[src/rtl/btn_press_pkg.sv]
// Shared types and helpers for the button press counter.
// Holds the debounce FSM state encoding and debounce length calculation.
package btn_press_pkg;

  typedef enum logic [1:0] {
    LOW,
    WAIT_HIGH,
    HIGH,
    WAIT_LOW
  } db_state_t;

  // Debounce length in clock cycles, never below one.
  function automatic int calc_db_cycles(
    input real t_s,
    input int  f_hz
  );
    int c;
    c = int'(t_s * real'(f_hz));
    return (c < 1) ? 1 : c;
  endfunction

endpackage

[src/rtl/debouncer.sv]
// Button debouncer: optional synchronizer, debounce FSM, rising-edge pulse.
// Macro BTN_SYNC_EN inserts a 2-flop synchronizer ahead of the FSM.
module debouncer
  import btn_press_pkg::*;
#(
  parameter int  CLK_FREQ = 100_000_000,
  parameter real DB_TIME  = 0.020
) (
  input  logic clk,
  input  logic reset,
  input  logic in,
  output logic db,
  output logic press
);

  localparam int DB_CYCLES = calc_db_cycles(DB_TIME, CLK_FREQ);
  localparam int TW        = $clog2(DB_CYCLES + 1);
  localparam logic [TW-1:0] W_LAST = TW'(DB_CYCLES - 1);
  localparam logic [TW-1:0] W_ONE  = TW'(1);

  logic          w_btn_s;
  db_state_t     r_state;
  db_state_t     w_state_nxt;
  logic [TW-1:0] r_timer;
  logic [TW-1:0] w_timer_nxt;
  logic          r_db;
  logic          w_db_nxt;
  logic          r_db_q;

`ifdef BTN_SYNC_EN
  logic r_sync1;
  logic r_sync2;

  // Two-flop synchronizer for the asynchronous pin.
  always_ff @(posedge clk) begin
    if (reset) begin
      r_sync1 <= 1'b0;
      r_sync2 <= 1'b0;
    end else begin
      r_sync1 <= in;
      r_sync2 <= r_sync1;
    end
  end

  assign w_btn_s = r_sync2;
`else
  assign w_btn_s = in;
`endif

  // FSM state, qualification timer and debounced level.
  always_ff @(posedge clk) begin
    if (reset) begin
      r_state <= LOW;
      r_timer <= '0;
      r_db    <= 1'b0;
    end else begin
      r_state <= w_state_nxt;
      r_timer <= w_timer_nxt;
      r_db    <= w_db_nxt;
    end
  end

  // Next state: a level must hold for DB_CYCLES samples to be accepted.
  always_comb begin
    w_state_nxt = r_state;
    w_timer_nxt = r_timer;
    w_db_nxt    = r_db;
    unique case (r_state)
      LOW: begin
        if (w_btn_s) begin
          w_state_nxt = WAIT_HIGH;
          w_timer_nxt = W_ONE;
        end
      end
      WAIT_HIGH: begin
        if (!w_btn_s) begin
          w_state_nxt = LOW;
          w_timer_nxt = '0;
        end else if (r_timer >= W_LAST) begin
          w_state_nxt = HIGH;
          w_timer_nxt = '0;
          w_db_nxt    = 1'b1;
        end else begin
          w_timer_nxt = r_timer + W_ONE;
        end
      end
      HIGH: begin
        if (!w_btn_s) begin
          w_state_nxt = WAIT_LOW;
          w_timer_nxt = W_ONE;
        end
      end
      WAIT_LOW: begin
        if (w_btn_s) begin
          w_state_nxt = HIGH;
          w_timer_nxt = '0;
        end else if (r_timer >= W_LAST) begin
          w_state_nxt = LOW;
          w_timer_nxt = '0;
          w_db_nxt    = 1'b0;
        end else begin
          w_timer_nxt = r_timer + W_ONE;
        end
      end
      default: begin
        w_state_nxt = LOW;
        w_timer_nxt = '0;
        w_db_nxt    = 1'b0;
      end
    endcase
  end

  // Delayed level for rising-edge detection.
  always_ff @(posedge clk) begin
    if (reset) begin
      r_db_q <= 1'b0;
    end else begin
      r_db_q <= r_db;
    end
  end

  assign db    = r_db;
  assign press = r_db & ~r_db_q;

endmodule

[src/rtl/btn_press_counter.sv]
// Debounced button press counter shown on a 4-bit LED bank.
// Build with BTN_SYNC_EN when btn comes straight from a board pin.
module btn_press_counter
  import btn_press_pkg::*;
#(
  parameter int  CLK_FREQ = 100_000_000,
  parameter real DB_TIME  = 0.020
) (
  input  logic       clk,
  input  logic       reset,
  input  logic       btn,
  output logic [3:0] led
);

  logic       w_db;
  logic       w_press;
  logic [3:0] r_led;

  debouncer #(
    .CLK_FREQ (CLK_FREQ),
    .DB_TIME  (DB_TIME)
  ) u_db (
    .clk   (clk),
    .reset (reset),
    .in    (btn),
    .db    (w_db),
    .press (w_press)
  );

  // Count presses; the 4-bit counter wraps naturally.
  always_ff @(posedge clk) begin
    if (reset) begin
      r_led <= 4'd0;
    end else if (w_press && w_db) begin
      r_led <= r_led + 4'd1;
    end
  end

  assign led = r_led;

endmodule

[config.mk]
export PLATFORM = asap7
export DESIGN_NAME = btn_press_counter
export DESIGN_NICKNAME = d
export VERILOG_FILES = /design/src/rtl/btn_press_pkg.sv /design/src/rtl/debouncer.sv /design/src/rtl/btn_press_counter.sv
export SDC_FILE = /design/constraint.sdc
export NUM_CORES = 1
export LEC_CHECK = 0
export ABC_AREA = 1
export BUFFER_PORTS_ARGS = -buffer_cell BUFx3_ASAP7_75t_R
export CAP_MARGIN = 10
export CORE_MARGIN = 3
export CORE_UTILIZATION = 30
export CORNER = BC
export DETAILED_ROUTE_END_ITERATION = 10
export GPL_ROUTABILITY_DRIVEN = 0
export HOLD_SLACK_MARGIN = 6.0
export PLACE_DENSITY = 0.58
export SKIP_LAST_GASP = 1
export SYNTH_ARGS = -nofsm -noshare
export SYNTH_HDL_FRONTEND = slang
export SYNTH_SLANG_ARGS = --single-unit
[constraint.sdc]
# times in ps, capacitances in fF
create_clock -name clk -period 210 [get_ports clk]
set_input_delay 21 -clock clk [delete_from_list [all_inputs] [get_ports clk]]
set_output_delay 21 -clock clk [all_outputs]
set_load 5 [all_outputs]
==> impl_metrics.env, run 1 <==
export IMPL_io_pin_count=7
export IMPL_status="completed"
export IMPL_cts_root_buf="BUFx2"
export IMPL_pwr_share_clk=0.408
export IMPL_seqPwrFrac=0.522
export IMPL_final_setup_viol_count=0
export IMPL_grt_pass1_vias=1780
export IMPL_utilization=0.366
export IMPL_cp_arrival_ps=225
export IMPL_rsz0062_at_grt="false"
export IMPL_ir_drop_mv=2.98
export IMPL_gr_total_overflow=0
export IMPL_wl_per_cell_um=1.34
export IMPL_route_m3_wl_um=218
export IMPL_ys_types=24
export IMPL_required_ps=235
export IMPL_hpwl_um=342
export IMPL_die_w_um=15.6
export IMPL_p_int_uw=305
export IMPL_route_m4_wl_um=19
export IMPL_slew_headroom=0.822
export IMPL_hold_viol_final=0
export IMPL_crit_path_start_kind="flop"
export IMPL_cts_tree="built"
export IMPL_vias=1759
export IMPL_grt_usage=0.0237
export IMPL_holdCritPathClass="primary input to flop"
export IMPL_end_kind="flop"
export IMPL_io_buffers=6
export IMPL_switching_power_uw=96.6
export IMPL_cts_buffer_depth=2
export IMPL_min_period_over_period=0.953
export IMPL_r2r_cells=9
export IMPL_mostFrequentLayoutCell="NAND2x1"
export IMPL_power_density_mw_per_mm2=12600
export IMPL_tns_ps=0
export IMPL_fin_crit_ps=200
export IMPL_avgSynthCellArea_um2=0.117
export IMPL_dr_pass1_iters=2
export IMPL_fin_hold_ws_ps=9.32
export IMPL_cts_buffers=5
export IMPL_ff2ff_setup_slack_ps=10
export IMPL_ys_seq_area_frac=0.309
export IMPL_m2_length_um=187
export IMPL_clk_pin_slew_ps=23
export IMPL_clkLatencyLatePin_ps=37
export IMPL_yosysWarnings=1
export IMPL_drt_drc_violations_left=0
export IMPL_nNetsFinal=262
export IMPL_final_cell_mix="NAND2x1 (55), INVx1 (36), DFFHQNx1 (28)"
export IMPL_switching_share=0.241
export IMPL_grt_pass1_wl_um=778
export IMPL_synth_fp_nets=237
export IMPL_skew_ps=3.41
export IMPL_min_delay_path_depth=4
export IMPL_syn2layout_area_growth_pct=16.6
export IMPL_fmax_mhz=5000
export IMPL_drt_wl_total_um=438
export IMPL_combPwrFrac=0.070
export IMPL_slew_viol_final=0
export IMPL_cap_violations=0
export IMPL_worst_pin_slew_ps=56.9
export IMPL_clock_sinks=29
export IMPL_place_ws_ps=9.32
export IMPL_rows=34
export IMPL_leakage_uw=0.0198
export IMPL_synthCells=234
export IMPL_core_um2=87.2
export IMPL_via_per_inst=5.36
export IMPL_fin_ws_ps=9.86
export IMPL_drt_iter0_drc=15
export IMPL_diodes=0
export IMPL_grt_max_degree=22
export IMPL_syn_area_um2=27.4
export IMPL_path_max_fanout=7
export IMPL_die_y_um=15.6
export IMPL_initial_core_util=0.314
export IMPL_drive_gt1_frac=0.212
export IMPL_die_area_um2=242
export IMPL_drtAntennaViolNets=0
export IMPL_ys_ff_latch=29
export IMPL_h_tree_depth=2
export IMPL_critPathKind="flop to flop"
synthesized netlist by cell type:
cell type / n / area (µm²)
OAI21x1: 8 / 0.933
INVx1: 36 / 1.57
XNOR2x2: 1 / 0.160
DFFHQNx1: 29 / 8.46
AND4x1: 1 / 0.102
BUFx6f: 1 / 0.146
OA21x2: 1 / 0.102
AND2x2: 8 / 0.700
NOR3x1: 3 / 0.481
OR2x2: 1 / 0.0875
NOR2x1: 23 / 2.01
AND3x1: 8 / 0.700
AOI21x1: 23 / 2.68
NAND2x1: 55 / 4.81
NOR2x2: 3 / 0.437
NOR3x2: 1 / 0.292
XOR2x2: 4 / 0.642
NAND3x1: 4 / 0.642
AO21x1: 13 / 1.14
BUFx2: 4 / 0.292
NAND2x2: 2 / 0.292
AOI211x1: 2 / 0.350
OR4x1: 1 / 0.102
OR2x4: 2 / 0.233
power groups by stage:
stage / clock network, µW / logic (µW) / registers [µW]
after detailed placement: 0 / 27.6 / 218
after floorplan: 0 / 22.6 / 218
after CTS: 166 / 28.4 / 209
after global routing: 173 / 29.5 / 209
final: 164 / 28.1 / 209
after global placement: 0 / 27.6 / 218
through the flow:
step | cells | cell area, µm² | total power, µW
global route | 328 | 31.9 | 411
detailed placement | 318 | 30.9 | 245
finish | 328 | 31.9 | 401
global placement | 318 | 30.9 | 245
CTS | 328 | 31.9 | 404
floorplan | 234 | 27.4 | 240
cells by family after synthesis:
logic type,count (synthesis),synth area share
AO/OA/AOI/OAI,47,0.190
buffers and inverters,41,0.0735
AND/OR/NAND/NOR,112,0.398
flip-flops,29,0.309
XOR/XNOR,5,0.0293
cell type report:
class                   instances  area (µm²)
repair buffers                 23        2.16
inverters                      36        1.57
fillers                       455        55.3
flip-flops and latches         29        8.47
multi-input cells             164        16.9
clock buffers                   8       0.831
well taps                      68        1.98
worst max-delay path: stages, from the launching register on:
cell      delay [ps]
DFFHQNx2          52
NOR2x2            16
NAND2x2           19
NOR2x2            13
NAND2x2           10
NOR2x2            13
NOR3x2            21
BUFx6f            20
OAI21x1            9
AOI21x1            9
state kept, by name, summed over array words and instances, names as in the netlist:
| signal | cells |
|---|---|
| u_db.db | 1 |
| u_db.r_db_q | 1 |
| led | 4 |
| u_db.r_state | 2 |
| u_db.r_timer | 21 |
path summary, 6_finish.rpt:
kind | endpoint | startpoint
setup reg to reg | u_db.r_timer[18]$_SDFFE_PP0P_ | u_db.r_timer[0]$_SDFFE_PP0P_
setup / recovery | u_db.r_timer[18]$_SDFFE_PP0P_ | u_db.r_timer[0]$_SDFFE_PP0P_
hold reg to reg | u_db.r_db_q$_SDFF_PP0_ | u_db.db$_SDFFE_PP0P_
hold / removal | u_db.r_state[1]$_SDFFE_PP0P_ | btn
per-layer routing:
metal / GRT usage / vias to the layer above / share of wire
M7: 0 / - / 0
M1: - / 778 / -
M5: 0.00814 / 0 / 0.030
M4: 0.00834 / 12 / 0.043
M6: 0 / 0 / 0
M2: 0.0507 / 930 / 0.43
M3: 0.0475 / 39 / 0.50
what timing repair did:
| item | 4_1_cts | 5_1_grt |
|---|---|---|
| endpoints found under the setup margin | 0 | 4 |
| resized for setup | 0 | 1 |
| setup buffers | 0 | 0 |
| hold endpoints to repair | 7 | 0 |
| hold buffers | 2 | 0 |
No activity file was read; power rests on OpenSTA's default activity.
==> run 2: changes to the inputs <==
--- a/config.mk
+++ b/config.mk
@@ -6,12 +6,12 @@
 export NUM_CORES = 1
 export LEC_CHECK = 0
 export ABC_AREA = 1
-export BUFFER_PORTS_ARGS = -buffer_cell BUFx3_ASAP7_75t_R
 export CAP_MARGIN = 10
 export CORE_MARGIN = 3
 export CORE_UTILIZATION = 30
 export CORNER = BC
 export DETAILED_ROUTE_END_ITERATION = 10
+export DONT_BUFFER_PORTS = 1
 export GPL_ROUTABILITY_DRIVEN = 0
 export HOLD_SLACK_MARGIN = 6.0
 export PLACE_DENSITY = 0.58
==> run 2 against run 1 <==
Compared with the run above: clock skew about the same; setup slack better by 3.4 ps; hold slack worse by 1.1 ps; routed wire length down 1.1%; largest cell class unchanged; global-route usage down 0.053 points; largest power group is now clock.
==> impl_metrics.env, run 2 (synthesized netlist as in run 1, its figures left out) <==
export IMPL_die_y_um=15.6
export IMPL_clkLatencyLatePin_ps=38
export IMPL_initial_core_util=0.314
export IMPL_cap_violations=0
export IMPL_utilization=0.362
export IMPL_grt_max_degree=22
export IMPL_top_register="u_db.r_timer"
export IMPL_largest_register_ffs=21
export IMPL_skew_ps=3.46
export IMPL_route_m4_wl_um=14
export IMPL_drt_iter0_drc=20
export IMPL_vias=1695
export IMPL_holdCritPathClass="primary input to flop"
export IMPL_diodes=0
export IMPL_fin_hold_ws_ps=8.19
export IMPL_tns_ps=0
export IMPL_die_w_um=15.6
export IMPL_syn2layout_area_growth_pct=15.6
export IMPL_drt_wl_total_um=433
export IMPL_mostFrequentLayoutCell="NAND2x1"
export IMPL_io_buffers=0
export IMPL_path_max_fanout=9
export IMPL_via_per_inst=5.30
export IMPL_nNetsFinal=254
export IMPL_cts_tree="built"
export IMPL_postCtsSetupRepairBufs=0
export IMPL_drt_drc_violations_left=0
export IMPL_critPathKind="flop to flop"
export IMPL_gr_total_overflow=0
export IMPL_final_setup_viol_count=0
export IMPL_final_cell_mix="NAND2x1 (55), INVx1 (36), DFFHQNx1 (29)"
export IMPL_clk_pin_slew_ps=22
export IMPL_drtAntennaViolNets=0
export IMPL_cts_buffer_depth=2
export IMPL_end_kind="flop"
export IMPL_power_density_mw_per_mm2=15100
export IMPL_total_power_uw=479
export IMPL_ir_drop_mv=3.42
export IMPL_rsz0062_at_grt="false"
export IMPL_min_period_over_period=0.937
export IMPL_die_area_um2=242
export IMPL_nFillCells=454
export IMPL_io_pin_count=7
export IMPL_placed_cells_incl_taps=309
export IMPL_dr_pass1_iters=2
export IMPL_leakage_uw=0.0193
export IMPL_cts_buffers=5
export IMPL_slew_viol_final=0
export IMPL_grt_usage=0.0232
export IMPL_m2_length_um=202
export IMPL_status="completed"
export IMPL_clock_sinks=29
export IMPL_core_um2=87.2
export IMPL_route_m3_wl_um=205
export IMPL_slew_headroom=0.756
export IMPL_cts_root_buf="BUFx2"
export IMPL_worst_pin_slew_ps=78.0
export IMPL_fin_crit_ps=197
export IMPL_top_layer="M5"
export IMPL_h_tree_depth=2
export IMPL_wl_per_cell_um=1.35
export IMPL_crit_path_start_kind="flop"
export IMPL_fmax_mhz=5080
export IMPL_rows=34
export IMPL_finalNonFillerCells=320
export IMPL_multi_input_area_um2=16.9
export IMPL_drive_gt1_frac=0.183
export IMPL_required_ps=235
export IMPL_grt_pass1_wl_um=751
export IMPL_grt_pass1_vias=1639
export IMPL_cp_arrival_ps=222
export IMPL_hold_viol_final=0
export IMPL_hpwl_um=331
export IMPL_ff_latch_area_um2=8.46
==> run 2: cell types whose count changed in the layout (fill, tap and decap cells not counted), sizes merged <==
cell / before / now
BUF: 31 / 23
==> run 2: path summary, 6_finish.rpt <==
path                                     start                           end  slack [ps]  cells past startpoint
setup / recovery  u_db.r_timer[1]$_SDFFE_PP0P_  u_db.r_timer[7]$_SDFFE_PP0P_          13                      9
hold / removal                             btn  u_db.r_state[1]$_SDFFE_PP0P_           8                      4
hold reg to reg           u_db.db$_SDFFE_PP0P_        u_db.r_db_q$_SDFF_PP0_          40                      1
setup reg to reg  u_db.r_timer[1]$_SDFFE_PP0P_  u_db.r_timer[7]$_SDFFE_PP0P_          13                      9
==> run 2: where the power goes <==
part | total, µW | leakage [µW] | internal (µW) | switching (µW)
sequential | 209 | 0.00477 | 208 | 1.11
clock | 242 | 0.00113 | 159 | 82.7
combinational | 28.2 | 0.0134 | 9.98 | 18.2
total | 479 | 0.0193 | 377 | 102
==> run 2: through the flow <==
stage               cell area, µm²  setup slack, ps
global placement              30.1             18.6
finish                        31.6             13.3
floorplan                     27.4             4.73
detailed placement            30.1             15.4
global route                  31.6             4.15
CTS                           31.6             12.7
==> run 2: layer usage <==
| metal | GRT usage | vias to the layer above |
|---|---|---|
| M1 | - | 762 |
| M2 | 0.0516 | 899 |
| M3 | 0.0448 | 23 |
| M4 | 0.00882 | 11 |
| M5 | 0.00716 | 0 |
| M6 | 0 | 0 |
| M7 | 0 | - |
==> run 2: layout make-up <==
type	instances	share of cell area
Clock buffer	8	0.0401
Inverter	36	0.0498
Multi-Input combinational cell	164	0.534
Sequential cell	29	0.267
Tap cell	68	0.0627
Timing Repair Buffer	15	0.0456
==> run 2: what timing repair did <==
item / 4_1_cts / 5_1_grt
hold buffers: 3 / 0
gates resized for setup: 0 / 0
endpoints found under the hold margin: 23 / 0
==> run 2: critical path, cell delays in order, from the launching register on <==
cell and delay (ps):
DFFHQNx1 51, NOR2x2 15, NAND2x2 18, NOR2x2 13, NAND2x2 10, NOR2x2 13, NOR3x2 20, BUFx6f 21
NAND2x1 9, AOI21x1 9
==> run 3: changes to the inputs <==
--- a/config.mk
+++ b/config.mk
@@ -18,4 +18,6 @@
 export SKIP_LAST_GASP = 1
 export SYNTH_ARGS = -nofsm -noshare
 export SYNTH_HDL_FRONTEND = slang
+export SYNTH_HIERARCHICAL = 1
+export SYNTH_MINIMUM_KEEP_SIZE = 0
 export SYNTH_SLANG_ARGS = --single-unit
==> run 3 against run 2 <==
Compared with the run above: clock skew barely moved; hold slack improved by 2.3 ps; setup slack improved by 4.0 ps; largest power group is now registers; register-to-register slack improved by 4 ps; first-iteration DRC count fell by 15%.
==> impl_metrics.env, run 3 <==
export IMPL_end_kind="flop"
export IMPL_min_to="u_db/r_state[1]$_SDFFE_PP0P_"
export IMPL_grt_pass1_wl_um=771
export IMPL_path_delay_family="simple AND/OR/NAND/NOR gates"
export IMPL_critPathMaxStageDelay_ps=51
export IMPL_cts_root_buf="BUFx2"
export IMPL_largest_register_ffs=21
export IMPL_wl_per_cell_um=1.43
export IMPL_cts_buffer_depth=2
export IMPL_power_density_mw_per_mm2=12400
export IMPL_cts_resized=0
export IMPL_crit_path_start_kind="flop"
export IMPL_required_ps=240
export IMPL_hpwl_um=356
export IMPL_gr_total_overflow=0
export IMPL_grt_usage=0.0237
export IMPL_clkLatencyLatePin_ps=38
export IMPL_path_max_fanout=4
export IMPL_drive_gt1_frac=0.246
export IMPL_drt_drc_violations_left=0
export IMPL_diodes=0
export IMPL_tns_ps=0
export IMPL_synth_ff_type="DFFHQNx1"
export IMPL_synth_common_cells="NAND2x1 (56), DFFHQNx1 (29), NOR2x1 (26)"
export IMPL_drt_wl_total_um=462
export IMPL_dr_pass1_iters=3
export IMPL_hold_viol_final=0
export IMPL_synth_top_cell_area_share=0.289
export IMPL_final_cell_mix="NAND2x1 (56), DFFHQNx1 (29), NOR2x1 (26)"
export IMPL_initial_core_util=0.315
export IMPL_mostFrequentLayoutCell="NAND2x1"
export IMPL_r2r_start="u_db/r_timer[10]$_SDFFE_PP0P_"
export IMPL_critPathKind="flop to flop"
export IMPL_drt_iter0_drc=17
export IMPL_cp_depth=11
export IMPL_ctsHoldBuffers=4
export IMPL_ir_drop_mv=4.10
export IMPL_nFillCells=432
export IMPL_holdCritPathClass="primary input to flop"
export IMPL_vias=1781
export IMPL_status="completed"
export IMPL_core_um2=92.9
export IMPL_grt_pass1_vias=1738
export IMPL_fmax_mhz=5190
export IMPL_synth_fp_nets=244
export IMPL_m2_length_um=212
export IMPL_skew_ps=3.42
export IMPL_die_area_um2=252
export IMPL_synthCells=241
export IMPL_rows=35
export IMPL_crit_slowest_cell="DFFHQNx1"
export IMPL_cpMostUsedCell="NOR2x1"
export IMPL_crit_path_cell_trace="INVx1, NAND2x1, NOR2x1, NAND2x2, NOR2x1, NAND2x1, AOI21x1, INVx2, NOR2x1, BUFx2, NOR2x1"
export IMPL_clk_pin_slew_ps=22
export IMPL_h_tree_depth=2
export IMPL_cts_buffers=5
export IMPL_startpoint="u_db/r_timer[10]$_SDFFE_PP0P_"
export IMPL_syn2layout_area_growth_pct=10.5
export IMPL_ys_types=29
export IMPL_yosysMostFrequentCell="NAND2x1"
export IMPL_route_m4_wl_um=21
export IMPL_top_register="u_db/r_timer"
export IMPL_die_w_um=15.9
export IMPL_avgSynthCellArea_um2=0.121
export IMPL_via_per_inst=5.53
export IMPL_drtAntennaViolNets=0
export IMPL_cts_tree="built"
export IMPL_synth_top_area_cell="DFFHQNx1"
export IMPL_cp_arrival_ps=222
export IMPL_slew_viol_final=0
export IMPL_io_pin_count=7
export IMPL_synth_area_top_cells="DFFHQNx1 (29%), NAND2x1 (17%), AOI21x1 (9.2%)"
export IMPL_cp_buffers_inverters=3
export IMPL_ff2ff_setup_slack_ps=17
export IMPL_syn_area_um2=29.3
export IMPL_min_period_over_period=0.918
export IMPL_postCtsSetupRepairBufs=0
export IMPL_leakage_uw=0.0195
export IMPL_grt_max_degree=24
export IMPL_reg2reg_to="u_db/r_state[1]$_SDFFE_PP0P_"
export IMPL_route_m3_wl_um=221
export IMPL_nNetsFinal=254
export IMPL_total_power_uw=400
export IMPL_cap_violations=0
export IMPL_final_setup_viol_count=0
export IMPL_ys_ff_latch=29
export IMPL_r2r_cells=11
export IMPL_slew_headroom=0.731
export IMPL_async_reset_ff_frac=0
export IMPL_ys_seq_area_frac=0.289
export IMPL_die_y_um=15.9
export IMPL_hp_start="btn"
export IMPL_min_delay_path_depth=4
export IMPL_worst_pin_slew_ps=86.2
export IMPL_clock_sinks=29
export IMPL_io_buffers=0
export IMPL_fin_crit_ps=193
export IMPL_top_layer="M5"
export IMPL_rsz0062_at_grt="false"
export IMPL_yosysWarnings=33
-- run 3: layer usage --
metal,track usage,up-vias
M1,-,765
M2,0.0541,974
M3,0.0453,33
M4,0.00958,9
M5,0.00574,0
M6,0,0
M7,0,-
-- run 3: cell type report --
type | instances | area, µm² | area share
repair buffers | 11 | 1.02 | 0.0316
well taps | 70 | 2.04 | 0.0631
inverters | 29 | 1.36 | 0.0419
flip-flops and latches | 29 | 8.46 | 0.261
clock buffers | 8 | 0.831 | 0.0257
multi-input cells | 175 | 18.6 | 0.576
-- run 3: cell families after synthesis --
logic type | synth area share
compound gates | 0.161
xor+xnor | 0.0339
buf+inv | 0.0742
flops | 0.289
simple gates | 0.441
-- run 3: how the worst max path moves through the flow --
stage	to	slack (ps)
floorplan	u_db/r_timer[17]$_SDFFE_PP0P_	31
global placement	u_db/r_timer[16]$_SDFFE_PP0P_	20
detailed placement	u_db/r_timer[19]$_SDFFE_PP0P_	21
CTS	u_db/r_state[1]$_SDFFE_PP0P_	18
global route	u_db/r_state[1]$_SDFFE_PP0P_	6
finish	u_db/r_state[1]$_SDFFE_PP0P_	17
-- run 3: report_power, final --
part | switching [µW] | leakage, µW | total, µW | internal (µW)
Sequential | 1.41 | 0.00477 | 209 | 207
Combinational | 18.0 | 0.0141 | 27.4 | 9.32
Clock | 77.3 | 0.000620 | 164 | 86.7
Total | 96.8 | 0.0195 | 400 | 303
-- run 3: worst min-delay path, delay by kind of cell --
kind,cells,cell delay [ps]
simple gates,2,14
buf+inv,2,25
-- run 3: stage by stage --
step                cells  cell area, µm²   util  setup WS [ps]  hold slack, ps
finish                322            32.3  0.348           17.3            10.5
detailed placement    310            31.2  0.336           20.9            21.1
floorplan             241            29.3      -           30.8            25.4
global placement      310            31.2  0.336           20.0            21.2
CTS                   322            32.3  0.348           18.1            8.37
global route          322            32.3  0.348           6.50            8.85
